--- src/rtl/correlation_bin_mapper.sv ---
// correlation_bin_mapper
//   Turns start/stop detector events into histogram bin increments. A rising
//   edge on data_arrived qualifies one event; events whose channel pair
//   matches the selected (ch_a, ch_b) pair are mapped to a bin around CENTER,
//   buffered in a small FIFO, and replayed as an addr + mem_add strobe that
//   lasts HOLD_CYC cycles followed by one idle cycle.
//
//   Optional feature macro: CBM_STATS_EN -- when defined, drop_cnt/range_cnt
//   are live saturating counters; otherwise both are tied to zero.
//
// Ports
//   clk          : clock, rising edge
//   rst          : asynchronous active-high reset
//   start_ch     : channel code of the start event
//   end_ch       : channel code of the stop event
//   interval     : coarse delay between start and stop
//   ch_a, ch_b   : selected correlation channel pair
//   data_arrived : level qualifying the event inputs (rising edge = event)
//   addr         : histogram bin address
//   mem_add      : histogram increment strobe
//   busy         : FIFO non-empty or output FSM active
//   drop_cnt     : events lost to pair mismatch or FIFO overflow
//   range_cnt    : events whose bin fell outside the address space
module correlation_bin_mapper #(
  parameter int CH_W       = 2,
  parameter int INT_W      = 7,
  parameter int ADDR_W     = 8,
  parameter int CENTER     = 128,
  parameter int HOLD_CYC   = 6,
  parameter int FIFO_DEPTH = 4
) (
  input  logic              clk,
  input  logic              rst,
  input  logic [CH_W-1:0]   start_ch,
  input  logic [CH_W-1:0]   end_ch,
  input  logic [INT_W-1:0]  interval,
  input  logic [CH_W-1:0]   ch_a,
  input  logic [CH_W-1:0]   ch_b,
  input  logic              data_arrived,
  output logic [ADDR_W-1:0] addr,
  output logic              mem_add,
  output logic              busy,
  output logic [15:0]       drop_cnt,
  output logic [15:0]       range_cnt
);

  localparam int SW = ADDR_W + 1;
  localparam int PW = $clog2(FIFO_DEPTH);
  localparam logic [3:0]  HOLD_LOAD = 4'(HOLD_CYC - 1);
  localparam logic [PW:0] FULL_CNT  = (PW + 1)'(FIFO_DEPTH);

  typedef enum logic [1:0] {IDLE, HOLD, GAP} state_t;

  // ---------------------------------------------------------------- detect
  logic da_q;
  logic ev;

  always_ff @(posedge clk or posedge rst) begin
    if (rst) da_q <= 1'b0;
    else     da_q <= data_arrived;
  end

  assign ev = data_arrived & ~da_q;

  // -------------------------------------------------------------- classify
  logic fwd, rev, pair_ok, in_range;
  logic signed [SW-1:0] center_s, iv_s, bin;

  assign center_s = SW'(CENTER);
  assign iv_s     = SW'(interval);
  assign fwd      = (start_ch == ch_a) && (end_ch == ch_b);
  assign rev      = (start_ch == ch_b) && (end_ch == ch_a);
  assign pair_ok  = fwd | rev;

  always_comb begin
    bin = center_s;
    if (interval != '0) begin
      if (fwd)      bin = center_s + iv_s;
      else if (rev) bin = center_s - iv_s;
    end
  end

  // With interval no wider than the address, every out-of-range result
  // (negative or overflowing 2^ADDR_W-1) lands with the sign bit set.
  assign in_range = ~bin[SW-1];

  // ------------------------------------------------------------------ FIFO
  logic [ADDR_W-1:0] mem [FIFO_DEPTH];
  logic [PW-1:0]     wr_ptr, rd_ptr;
  logic [PW:0]       count;
  logic              full, empty, push, pop;

  assign full  = (count == FULL_CNT);
  assign empty = (count == '0);
  assign push  = ev & pair_ok & in_range & (~full | pop);

  always_ff @(posedge clk) begin
    if (push) mem[wr_ptr] <= bin[ADDR_W-1:0];
  end

  always_ff @(posedge clk or posedge rst) begin
    if (rst) begin
      wr_ptr <= '0;
      rd_ptr <= '0;
      count  <= '0;
    end else begin
      if (push) wr_ptr <= wr_ptr + 1'b1;
      if (pop)  rd_ptr <= rd_ptr + 1'b1;
      case ({push, pop})
        2'b10:   count <= count + 1'b1;
        2'b01:   count <= count - 1'b1;
        default: count <= count;
      endcase
    end
  end

  // ------------------------------------------------------------ output FSM
  state_t            state, state_n;
  logic [3:0]        cnt, cnt_n;
  logic [ADDR_W-1:0] addr_int, addr_n;

  always_ff @(posedge clk or posedge rst) begin
    if (rst) begin
      state    <= IDLE;
      cnt      <= '0;
      addr_int <= '0;
    end else begin
      state    <= state_n;
      cnt      <= cnt_n;
      addr_int <= addr_n;
    end
  end

  // GAP falls straight through IDLE when work is pending, so back-to-back
  // strobes are separated by exactly the single GAP cycle.
  always_comb begin
    state_n = state;
    cnt_n   = cnt;
    addr_n  = addr_int;
    pop     = 1'b0;
    case (state)
      IDLE, GAP: begin
        if (!empty) begin
          pop     = 1'b1;
          addr_n  = mem[rd_ptr];
          cnt_n   = HOLD_LOAD;
          state_n = HOLD;
        end else begin
          state_n = IDLE;
        end
      end
      HOLD: begin
        if (cnt == '0) state_n = GAP;
        else           cnt_n   = cnt - 1'b1;
      end
      default: state_n = IDLE;
    endcase
  end

  // Output stage: addr and mem_add are re-registered together, placing the
  // strobe two edges after the detecting edge and keeping addr stable for
  // the whole strobe.
  always_ff @(posedge clk or posedge rst) begin
    if (rst) begin
      mem_add <= 1'b0;
      addr    <= '0;
    end else begin
      mem_add <= (state == HOLD);
      addr    <= addr_int;
    end
  end

  assign busy = ~empty | (state != IDLE);

  // ------------------------------------------------------------ statistics
`ifdef CBM_STATS_EN
  logic drop_inc, range_inc;

  assign drop_inc  = ev & (~pair_ok | (in_range & full & ~pop));
  assign range_inc = ev & pair_ok & ~in_range;

  always_ff @(posedge clk or posedge rst) begin
    if (rst) begin
      drop_cnt  <= '0;
      range_cnt <= '0;
    end else begin
      if (drop_inc && drop_cnt != '1)   drop_cnt  <= drop_cnt + 1'b1;
      if (range_inc && range_cnt != '1) range_cnt <= range_cnt + 1'b1;
    end
  end
`else
  assign drop_cnt  = '0;
  assign range_cnt = '0;
`endif

endmodule

--- config.mk ---
export PLATFORM = asap7
export DESIGN_NAME = correlation_bin_mapper
export DESIGN_NICKNAME = d
export VERILOG_FILES = /design/src/rtl/correlation_bin_mapper.sv
export SDC_FILE = /design/constraint.sdc
export NUM_CORES = 1
export LEC_CHECK = 0
export ABC_AREA = 0
export BUFFER_PORTS_ARGS = -buffer_cell BUFx2_ASAP7_75t_R
export CORE_UTILIZATION = 37
export CORNER = BC
export DETAILED_ROUTE_END_ITERATION = 8
export PLACE_DENSITY = 0.67
export RECOVER_POWER = 100
export SLEW_MARGIN = 20
export SYNTH_ARGS = -nofsm -noshare
export SYNTH_HDL_FRONTEND = slang
export SYNTH_SLANG_ARGS = --single-unit
--- constraint.sdc ---
# times in ps, capacitances in fF
create_clock -name clk -period 270 [get_ports clk]
set_input_delay 27 -clock clk [delete_from_list [all_inputs] [get_ports clk]]
set_output_delay 27 -clock clk [all_outputs]
set_load 0.5 [all_outputs]
==> results.rst, run 1 <==
.. list-table::
   :header-rows: 1

   * - Metric
     - Value
   * - Status
     - finished clean
   * - Violation count after the first detailed-routing iteration
     - 62
   * - Max-Cap Viols
     - 0
   * - R2R depth
     - 4
   * - Required time of the critical path
     - 302 ps
   * - Share of post-route cells with drive strength above 1
     - 32.6%
   * - Root Buffer
     - BUFx4
   * - Worst Setup Slack, final
     - 65.7 ps
   * - Maximum ir drop on the vdd rail
     - 0.00554 V
   * - Skew-Pair Late Insertion Delay
     - 46 ps
   * - Via count
     - 2992
   * - Vias per inst
     - 5.97
   * - Type of the worst setup path
     - register to register
   * - Final Routed Wirelength
     - 788 um
   * - CTS Hold Bufs
     - 2
   * - Upper clock frequency limit
     - 4890 MHz
   * - Total number of nets in the final design
     - 430
   * - Number of placement rows
     - 42
   * - Cell taking the most area after synthesis
     - DFFASRHQNx1
   * - Fraction of the mapped netlist area in compound gates
     - 20.8%
   * - Sequential element share of the synthesized area
     - 43.1%
   * - Number of search-and-repair iterations in the first detailed-routing pass
     - 3
   * - Post-synthesis cell type count
     - 32
   * - M4 layer wire length in the routed design
     - 66 um
   * - Number of CTS-inserted buffers
     - 9
   * - WHS Path Cells
     - 3
   * - RSZ-0062 raised after global routing
     - no
   * - Fillers
     - 663
   * - M2 Wirelength
     - 326 um
   * - Clock Pin Slew Worst Setup and Hold Paths
     - 15 ps
   * - Power density over cell area
     - 30600 nW/um^2
   * - Worst slack at placement
     - 55.8 ps
   * - Initial standard-cell utilization of the core
     - 37.7%
   * - Quantity of gates resized following cts
     - 0
   * - Slew at the pin closest to its max-slew limit
     - 190 ps
   * - Post-Synthesis Cell Area
     - 49.0 um^2
   * - Post-route antenna net violation count
     - 0
   * - Wirelength per Cell
     - 1.57 um
   * - Clock tree from TritonCTS
     - done
   * - Remaining global-route overflow
     - 0
   * - Detailed Place HPWL
     - 578 um
   * - Total count of hold-check failures in the final report
     - 0
   * - Synthesized flop and latch total
     - 63
   * - Post-CTS repair timing setup buffer count
     - 0
   * - Largest family of logic cells by synthesized area
     - compound AO/OA/AOI/OAI gates
   * - Final worst clock skew
     - 3.18 ps
   * - Crit-path max cell delay
     - 68 ps
   * - Number of global-route vias before repair
     - 2913
   * - Capturing element type of the critical path
     - register
   * - Core utilization of the finished layout
     - 42.0%
   * - Final worst path period share
     - 75.7%
   * - CP Launch Type
     - register
   * - DRC violations left
     - 0
   * - Placer's final routability congestion estimate
     - 0.525
   * - Placed Area
     - 52.4 um^2
   * - Area growth syn-to-layout
     - 11.4%
   * - Biggest fanout along the worst timing path
     - 13
   * - Non-Filler Cell Area, Final
     - 54.5 um^2
   * - I/O pin count
     - 60
   * - Total number of clock tree sinks
     - 63
   * - Number of H-tree levels
     - 3
   * - Die outline area
     - 182 um^2
   * - Largest delay contributor family on the critical path
     - flip-flops
   * - Critical Path Slowest Stage Cell
     - DFFASRHQNx1
   * - Yosys synthesis warning count
     - 1
   * - Period minus WS final
     - 204 ps
   * - Relative slew slack
     - 40.5%
   * - Footprint of the multi-input gates
     - 22.4 um^2
   * - Number of max-slew violations in the final report
     - 0
   * - Pin count of the biggest net entering global routing
     - 32
   * - Gr usage total
     - 5.66%
   * - Cell-by-cell trace of the critical path
     - INVx1, NAND2x1, AND4x1, AO221x1
   * - Total setup violations reported at the end of the flow
     - 0
   * - XOR/XNOR Fraction of Synth Area
     - 6.88%
   * - Class of the most critical hold timing path
     - input port to register
   * - Count of buffers inserted at the top-level ports
     - 27
   * - Post-route setup TNS
     - 0 ps
   * - Worst slack on hold paths
     - 6.68 ps
   * - Most used DFF post-synth
     - DFFHQNx1
   * - Fraction of the mapped netlist area in adder cells
     - 0%
   * - Synth area leaders
     - DFFASRHQNx1 (24%), DFFHQNx1 (19%), NAND2x1 (9.6%)
   * - Area share of the largest cell type after synthesis
     - 24.0%
   * - Post-Syn Area per Cell
     - 0.137 um^2
   * - Fraction of the mapped netlist area in simple logic gates
     - 18.0%
   * - CP Buf/Inv Count
     - 1
   * - Die Height
     - 13.5 um
   * - Global-route wire length before repair
     - 1.31 mm
   * - Longest Clk Path Bufs
     - 2
   * - Total length of routed M3 wires
     - 355 um
   * - Post-synthesis async set-or-reset flop share
     - 49.2%
   * - Die width
     - 13.5 um
   * - Sequential cell area
     - 21.1 um^2
   * - Leak pwr
     - 29.4 nW
   * - Core area
     - 130 um^2
   * - Instance count of the mapped netlist
     - 357
   * - Arrival time at the worst endpoint
     - 236 ps
   * - Number of gates on the worst path with buffers counted
     - 4
   * - Diode insertion count for antenna repair
     - 0
==> metrics by stage <==
step	total power, mW	std cells
6_report	1.67	501
3_3_place_gp	1.37	483
4_1_cts	1.68	501
2_1_floorplan	1.31	418
3_5_place_dp	1.38	483
5_1_grt	1.73	501
==> cells in the mapped netlist, types with 2 or more instances <==
cell type / count
AND4x1: 12
DFFASRHQNx1: 31
AND2x2: 14
NOR2x1: 3
BUFx2: 40
DFFHQNx1: 32
BUFx3: 3
OA21x2: 35
XNOR2x2: 12
NAND2x1: 54
OR2x2: 3
AO221x1: 5
OR4x1: 2
OA211x2: 12
OAI21x1: 7
AO32x1: 2
INVx1: 38
XOR2x2: 9
AOI21x1: 10
AO21x1: 12
AND3x1: 3
BUFx6f: 3
AO211x2: 4
OR3x1: 3
==> registers in the layout, indices dropped and copies added, names as in the netlist <==
register and flops:
wr_ptr 2, da_q 1, addr_int 8, mem 32
state 2, count 3, mem_add 1, rd_ptr 2
cnt 4, addr 8
==> tightest hold or removal path, stage by stage <==
cell and delay (ps):
BUFx2 11, BUFx2 14, BUFx2 13
==> logic make-up after synthesis <==
family / count (synthesis)
simple gates: 97
compound gates: 89
buf+inv: 85
flops: 63
xor+xnor: 21
other cells: 2
==> cells in the final DEF, fill, tap and decap left out, drive strengths merged, types with 2 or more instances in the layout <==
cell type,count
DFFHQN,32
AO221,5
NOR2,3
OR4,3
TIELO,32
TIEHI,31
OA21,35
AO21,13
INV,39
AO32,2
OAI21,7
XOR2,9
AO211,4
NAND2,54
OA211,12
AOI21,10
XNOR2,12
AND4,12
DFFASRHQN,31
AND2,14
BUF,45
OR2,3
AND3,3
OR3,3
==> power by group <==
| part | switching, mW | internal (mW) |
|---|---|---|
| Sequential | 0.136 | 0.616 |
| Clock | 0.124 | 0.181 |
| Combinational | 0.267 | 0.346 |
| Total | 0.527 | 1.14 |
==> cell type report <==
cell class | instances | area share, %
clock buffers | 15 | 3.56
clock inverters | 1 | 0.134
inverters | 38 | 3.05
multi-input cells | 207 | 41.0
flip-flops and latches | 63 | 38.7
well taps | 84 | 4.49
tie cells | 63 | 5.05
repair buffers | 30 | 4.04
==> path summary, 6_finish.rpt <==
| kind | start | endpoint | slack [ps] |
|---|---|---|---|
| max in group asynchronous | rst | rd_ptr[1]$_DFFE_PP0P_ | 212 |
| max | rd_ptr[1]$_DFFE_PP0P_ | addr_int[7]$_DFFE_PP0P_ | 66 |
| min | data_arrived | da_q$_DFF_PP0_ | 7 |
| min in group asynchronous | rst | mem_add$_DFF_PP0_ | 29 |
| min reg2reg | addr_int[0]$_DFFE_PP0P_ | addr[0]$_DFF_PP0_ | 32 |
| max reg2reg | rd_ptr[1]$_DFFE_PP0P_ | addr_int[7]$_DFFE_PP0P_ | 66 |
==> per-layer routing <==
metal / global-route usage, % / vias up / share of wire [%]
M1: - / 1195 / -
M2: 12.6 / 1619 / 41
M5: 3.07 / 0 / 5.1
M3: 10.4 / 141 / 45
M6: 0 / 0 / 0
M4: 1.99 / 37 / 8.4
M7: 0 / - / 0
No activity file was read; power rests on OpenSTA's default activity.
==> inputs of run 2 (changes only) <==
Settings changed: ABC_AREA 0 to 1.
Clock period 270 ps to 193 ps, I/O delays scaled along.
==> run 2 against run 1 <==
Die area increased by 2.8%. Sequential share of layout area shrank 4.0 points. Final cell count up 12%. Count of clock-buffer cells in the layout decreased by 3. Synthesized area rose by 3.2%. First-iteration DRC count shrank 53%. Sequential cell count is the same. Non-clock buffer count increased by 32. Power grew 43%. Largest power group is now combinational logic.
==> results.rst, run 2 <==
.. list-table::
   :header-rows: 1

   * - Metric
     - Value
   * - Initial standard-cell utilization of the core
     - 38.4%
   * - Capturing element type of the critical path
     - register
   * - Total setup violations reported at the end of the flow
     - 0
   * - Cell taking the most area after synthesis
     - DFFASRHQNx1
   * - Share of post-route cells with drive strength above 1
     - 28.4%
   * - Leak pwr
     - 35.2 nW
   * - Relative slew slack
     - 68.8%
   * - Type of the worst setup path
     - register to register
   * - Violation count after the first detailed-routing iteration
     - 29
   * - Via count
     - 3033
   * - Die Height
     - 13.7 um
   * - Area share of the largest cell type after synthesis
     - 23.2%
   * - Upper clock frequency limit
     - 5220 MHz
   * - Largest register by flop count
     - mem
   * - Diode insertion count for antenna repair
     - 0
   * - Number of flip-flops under the largest register name
     - 32
   * - Total count of hold-check failures in the final report
     - 0
   * - Final Routed Wirelength
     - 783 um
   * - Pin count of the biggest net entering global routing
     - 32
   * - Number of H-tree levels
     - 3
   * - Status
     - finished clean
   * - Gr usage total
     - 5.43%
   * - Remaining global-route overflow
     - 0
   * - Period minus WS final
     - 192 ps
   * - Skew-Pair Late Insertion Delay
     - 47 ps
   * - Most used DFF post-synth
     - DFFHQNx1
   * - Clock tree from TritonCTS
     - done
   * - Final worst clock skew
     - 2.90 ps
   * - Instance count of the mapped netlist
     - 377
   * - Number of global-route vias before repair
     - 2899
   * - Final worst path period share
     - 99.4%
   * - Vias per inst
     - 5.42
   * - Core utilization of the finished layout
     - 46.2%
   * - Biggest fanout along the worst timing path
     - 5
   * - Area growth syn-to-layout
     - 20.3%
   * - Die outline area
     - 187 um^2
   * - Die width
     - 13.7 um
   * - Placed Area
     - 57.4 um^2
   * - Root Buffer
     - BUFx4
   * - Non-Filler Cell Area, Final
     - 60.8 um^2
   * - Crit-path max cell delay
     - 46 ps
   * - Arrival time at the worst endpoint
     - 229 ps
   * - Clock Pin Slew Worst Setup and Hold Paths
     - 17 ps
   * - Detailed Place HPWL
     - 624 um
   * - Number of placement rows
     - 42
   * - Post-Syn Area per Cell
     - 0.134 um^2
   * - Post-synthesis async set-or-reset flop share
     - 49.2%
   * - Most common cell in the netlist
     - INVx1
   * - Core area
     - 132 um^2
   * - Post-Synthesis Cell Area
     - 50.5 um^2
   * - Number of max-slew violations in the final report
     - 0
   * - Yosys synthesis warning count
     - 1
   * - Longest Clk Path Bufs
     - 2
   * - Power density over cell area
     - 39300 nW/um^2
   * - Largest delay contributor family on the critical path
     - flip-flops
   * - CP Launch Type
     - register
   * - Critical Path Slowest Stage Cell
     - DFFASRHQNx1
   * - CP Buf/Inv Count
     - 3
   * - Reg-to-reg setup timing slack
     - 1 ps
   * - Number of CTS-inserted buffers
     - 9
   * - Post-synth top cells
     - INVx1 (53), NAND2x1 (42), BUFx2 (37)
   * - Post-synthesis cell type count
     - 30
   * - Cell-by-cell trace of the critical path
     - AND2x4, AO21x1, INVx1, OAI21x1, NOR2x2, BUFx6f, NAND2x2, BUFx6f, OAI21x1
   * - RSZ-0062 raised after global routing
     - yes
   * - I/O pin count
     - 60
   * - Total number of clock tree sinks
     - 63
   * - Required time of the critical path
     - 230 ps
   * - Count of buffers inserted at the top-level ports
     - 27
   * - Most used cells in the layout excluding fill and tap cells
     - INVx1 (51), NAND2x1 (35), OAI21x1 (35)
   * - Synthesized flop and latch total
     - 63
   * - Total number of nets in the final design
     - 489
   * - Slew at the pin closest to its max-slew limit
     - 100 ps
   * - Placer's final routability congestion estimate
     - 0.535
   * - Synth area leaders
     - DFFASRHQNx1 (23%), DFFHQNx1 (18%), OAI21x1 (8.1%)
   * - DRC violations left
     - 0
   * - Most common library cell in the layout ignoring fill and taps
     - INVx1
   * - Post-route antenna net violation count
     - 0
   * - Registers with the highest flip-flop counts
     - mem x32, addr x8, addr_int x8
   * - Wirelength per Cell
     - 1.40 um
   * - Maximum ir drop on the vdd rail
     - 0.0100 V
   * - Sequential element share of the synthesized area
     - 41.7%
   * - Max-Cap Viols
     - 0
   * - Number of search-and-repair iterations in the first detailed-routing pass
     - 4
   * - Class of the most critical hold timing path
     - input port to register
   * - Global-route wire length before repair
     - 1.33 mm
## run 2: cell types whose count changed in the layout (fill, tap and decap cells not counted), moves of 8 or more
cell / before / now
NOR2x1: 3 / 34
OAI21x1: 7 / 35
OA21x2: 35 / 10
AO21x1: 13 / 33
BUFx3: 1 / 21
NAND2x1: 54 / 35
INVx1: 38 / 51
NAND2x2: 0 / 13
AND4x1: 12 / 0
OA211x2: 12 / 1
AND2x2: 14 / 4
BUFx6f: 0 / 8
## run 2: area by class of cell
| type | count | area, um^2 |
|---|---|---|
| clock buffers | 12 | 2.23 |
| clock inverters | 4 | 0.335 |
| fillers | 688 | 70.9 |
| inverters | 54 | 2.41 |
| multi-input cells | 218 | 24.1 |
| flip-flops and latches | 63 | 21.1 |
| well taps | 84 | 2.45 |
| tie cells | 63 | 2.76 |
| repair buffers | 62 | 5.41 |
## run 2: stage by stage
step                setup slack, ps  hold WS (ps)  total power, mW  TNS, ps  instances
floorplan                     -16.6          9.33             1.68     -173        438
global placement               1.24          21.7             1.85        0        538
detailed placement            -1.26          21.7             1.86    -6.21        538
CTS                           0.612          3.61             2.40        0        560
global route                  -6.57          2.75             2.47    -76.1        560
finish                         1.25          4.17             2.39        0        560
## run 2: final timing paths
path	start	endpoint	cells after the start
worst max-delay path	count[0]$_DFFE_PP0P_	mem[2][1]$_DFFE_PP_	9
worst min-delay path	interval[0]	mem[0][0]$_DFFE_PP_	3
worst max register to register	count[0]$_DFFE_PP0P_	mem[2][1]$_DFFE_PP_	9
worst min register to register	addr_int[3]$_DFFE_PP0P_	addr[3]$_DFF_PP0_	1
max in group asynchronous	rst	addr_int[0]$_DFFE_PP0P_	4
min in group asynchronous	rst	addr[7]$_DFF_PP0_	4
## run 2: cells by family (layout without fill, tap and decap cells)
kind of cell	Yosys count	count (layout)	synth area share (%)
buf+inv	94	132	11.3
simple gates	100	100	19.0
other cells	2	63	0.173
flops	63	63	41.7
xor+xnor	26	26	8.39
compound gates	92	92	19.4
## run 2: tightest hold or removal path: stages
cell and delay [ps]:
BUFx2 14, NAND2x1 20, OAI21x1 8
## run 2: timing repair
item	CTS	global route
pin swaps	2	3
hold endpoints to repair	32	0
cloned	1	1
endpoints found under the setup margin	3	23
resized for setup	4	9
hold buffers	4	0
setup buffers	2	0
## run 2: where the power goes
part | leakage [nW] | switching (mW) | internal [mW]
Combinational | 24.6 | 0.500 | 0.495
Clock | 2.30 | 0.203 | 0.330
Sequential | 8.34 | 0.104 | 0.755
## run 2: per-layer routing
| metal | GRT usage, % | routed length (um) | vias to the layer above |
|---|---|---|---|
| M7 | 0 | 0 | - |
| M6 | 0 | 0 | 0 |
| M5 | 2.34 | 24 | 0 |
| M4 | 1.77 | 55 | 24 |
| M3 | 9.85 | 351 | 123 |
| M2 | 12.8 | 352 | 1612 |
| M1 | - | - | 1274 |
==> inputs of run 3 (changes only) <==
Settings changed: CORE_ASPECT_RATIO set to 0.5.
==> run 3 against run 2 <==
Hold slack got worse by 0.19 ps. Sequential power about the same. Sequential share of layout area decreased by 0.56 points. Power decreased by 3.1%. Fmax increased by 0.66%. Highest routed layer unchanged. Sequential cell count unchanged. Setup slack improved by 1.2 ps. Register-to-register slack about the same. Count of clock-buffer cells in the layout increased by 1. Die area increased by 1.5%.
==> results.rst, run 3 (synthesized netlist as in run 2, its figures left out) <==
.. list-table::
   :header-rows: 1

   * - Metric
     - Value
   * - Post-route setup TNS
     - 0 ps
   * - Vias per inst
     - 5.68
   * - Area growth syn-to-layout
     - 22.3%
   * - Core utilization of the finished layout
     - 46.3%
   * - Switching share of power
     - 34.9%
   * - Capturing element type of the critical path
     - register
   * - Die Height
     - 10.3 um
   * - R2R depth
     - 8
   * - Required time of the critical path
     - 225 ps
   * - Final Routed Wirelength
     - 822 um
   * - Number of max-slew violations in the final report
     - 0
   * - Maximum ir drop on the vdd rail
     - 0.00890 V
   * - Largest register by flop count
     - mem
   * - Total count of hold-check failures in the final report
     - 0
   * - Status
     - finished clean
   * - Gr usage total
     - 5.43%
   * - Upper clock frequency limit
     - 5250 MHz
   * - Clock Pin Slew Worst Setup and Hold Paths
     - 17 ps
   * - Slew at the pin closest to its max-slew limit
     - 106 ps
   * - RSZ-0062 raised after global routing
     - yes
   * - Final worst path period share
     - 98.7%
   * - Number of H-tree levels
     - 3
   * - Wirelength per Cell
     - 1.48 um
   * - Crit-path max cell delay
     - 46 ps
   * - Total length of routed M3 wires
     - 346 um
   * - Diode insertion count for antenna repair
     - 0
   * - Reg-to-reg setup timing slack
     - 2 ps
   * - Number of global-route vias before repair
     - 3003
   * - Root Buffer
     - BUFx4
   * - Worst slack on hold paths
     - 3.98 ps
   * - Total number of nets in the final design
     - 510
   * - Fillers
     - 673
   * - Final worst clock skew
     - 3.24 ps
   * - Critical Path Slowest Stage Cell
     - DFFASRHQNx1
   * - M4 layer wire length in the routed design
     - 94 um
   * - Sequential cell area
     - 21.1 um^2
   * - Largest delay contributor family on the critical path
     - simple AND/OR/NAND/NOR gates
   * - Net switching power figure
     - 806 uW
   * - Hold-critical path endpoint
     - mem[1][0]$_DFFE_PP_
   * - Die outline area
     - 190 um^2
   * - Via count
     - 3165
   * - Start of the worst register-to-register path
     - count[0]$_DFFE_PP0P_
   * - Post-route antenna net violation count
     - 0
   * - Power share of the clock group
     - 19.1%
   * - Die width
     - 18.5 um
   * - Type of the worst setup path
     - register to register
   * - Relative slew slack
     - 67.0%
   * - Worst hold start
     - interval[0]
   * - Violation count after the first detailed-routing iteration
     - 33
   * - Detailed Place HPWL
     - 639 um
   * - Clock tree from TritonCTS
     - done
   * - Total setup violations reported at the end of the flow
     - 0
   * - DRC violations left
     - 0
   * - Remaining global-route overflow
     - 0
   * - Longest Clk Path Bufs
     - 2
   * - Number of gates on the worst path with buffers counted
     - 8
   * - Pin count of the biggest net entering global routing
     - 32
   * - Power density over cell area
     - 37400 nW/um^2
   * - Worst reg2reg path endpoint
     - cnt[0]$_DFFE_PP0P_
   * - Share of post-route cells with drive strength above 1
     - 31.0%
   * - Comb pwr share
     - 43.8%
   * - Skew-Pair Late Insertion Delay
     - 47 ps
   * - Core area
     - 133 um^2
   * - Footprint of the multi-input gates
     - 24.1 um^2
   * - Class of the most critical hold timing path
     - input port to register
   * - Biggest fanout along the worst timing path
     - 6
   * - Seq pwr share
     - 37.1%
   * - Total number of clock tree sinks
     - 63
   * - Period minus WS final
     - 191 ps
   * - Registers with the highest flip-flop counts
     - mem x32, addr x8, addr_int x8
   * - Number of flip-flops under the largest register name
     - 32
   * - M2 Wirelength
     - 364 um
   * - Initial standard-cell utilization of the core
     - 37.9%
   * - Most used cells in the layout excluding fill and tap cells
     - INVx1 (52), NAND2x1 (36), OAI21x1 (35), BUFx3 (35), NOR2x1 (34)
   * - Arrival time at the worst endpoint
     - 223 ps
   * - CP Launch Type
     - register
   * - Global-route wire length before repair
     - 1.36 mm
   * - WHS Path Cells
     - 3
   * - Leak pwr
     - 38.0 nW
   * - Count of buffers inserted at the top-level ports
     - 27
   * - Placer's final routability congestion estimate
     - 0.538
   * - Cell-by-cell trace of the critical path
     - AND2x4, BUFx6f, INVx3, OA21x2, INVx3, NAND2x1, OA21x2, OR2x2
   * - Max-Cap Viols
     - 0
   * - Most common library cell in the layout ignoring fill and taps
     - INVx1
   * - Number of placement rows
     - 30
   * - Number of CTS-inserted buffers
     - 9
   * - I/O pin count
     - 60
   * - Cell-internal power
     - 1.51 mW
   * - CP Buf/Inv Count
     - 3
   * - Number of search-and-repair iterations in the first detailed-routing pass
     - 2
run 3: cell count changes in the layout (fill, tap and decap cells not counted), moves of 2 or more:
cell | previous run | this run
INVx2 | 3 | 0
BUFx6f | 8 | 15
BUFx3 | 21 | 35
BUFx4f | 0 | 2
BUFx24 | 3 | 1
run 3: how the worst max path moves through the flow:
stage                         startpoint             endpoint  slack [ps]
floorplan           count[0]$_DFFE_PP0P_  mem[1][7]$_DFFE_PP_         -17
global placement                 ch_b[0]  mem[0][1]$_DFFE_PP_          -3
detailed placement             end_ch[0]  mem[0][6]$_DFFE_PP_          -4
CTS                 count[0]$_DFFE_PP0P_   cnt[0]$_DFFE_PP0P_         0.2
global route        count[0]$_DFFE_PP0P_  mem[2][0]$_DFFE_PP_          -4
finish              count[0]$_DFFE_PP0P_   cnt[0]$_DFFE_PP0P_           2
run 3: cell type report:
cell class              instances  share of cell area (%)
flip-flops and latches         63                    34.1
multi-input cells             218                    38.9
repair buffers                 83                    12.4
clock inverters                 3                   0.401
well taps                      60                    2.83
tie cells                      63                    4.46
inverters                      54                    3.92
clock buffers                  13                    2.95
run 3: worst min-delay path: cells and delay by family:
| family | cells | cell delay (ps) |
|---|---|---|
| buffers and inverters | 1 | 14 |
| and+or+nand+nor | 1 | 20 |
| AOI/OAI and AO/OA | 1 | 8 |
run 3: routing by layer:
metal,vias up,part of all wire [%],GRT usage [%]
M1,1316,-,-
M2,1690,44,13.1
M5,0,2.1,1.56
M6,0,0,0
M3,138,42,9.21
M4,21,11,2.98
M7,-,0,0
run 3: power by group through the flow:
stage	registers (mW)	clock network (mW)	logic [mW]
floorplan	0.874	0	0.807
global placement	0.875	0	0.985
detailed placement	0.876	0	0.991
CTS	0.860	0.446	1.01
global route	0.869	0.461	1.06
finish	0.859	0.441	1.01
run 3: timing repair:
action / in CTS / in global routing
gates cloned: 0 / 1
pin swaps: 3 / 2
setup buffers: 7 / 4
setup endpoints to repair: 4 / 27
hold endpoints to repair: 29 / 0
gates resized for setup: 4 / 11
hold buffers: 4 / 0
run 3: per-stage QoR:
step,instances,total power [mW],cell area [um^2],worst slack [ps]
floorplan,438,1.68,53.4,-16.6
global placement,526,1.86,57.9,-2.96
detailed placement,526,1.87,57.9,-4.26
CTS,552,2.31,61.0,0.183
global route,557,2.39,61.8,-4.01
finish,557,2.31,61.8,2.50
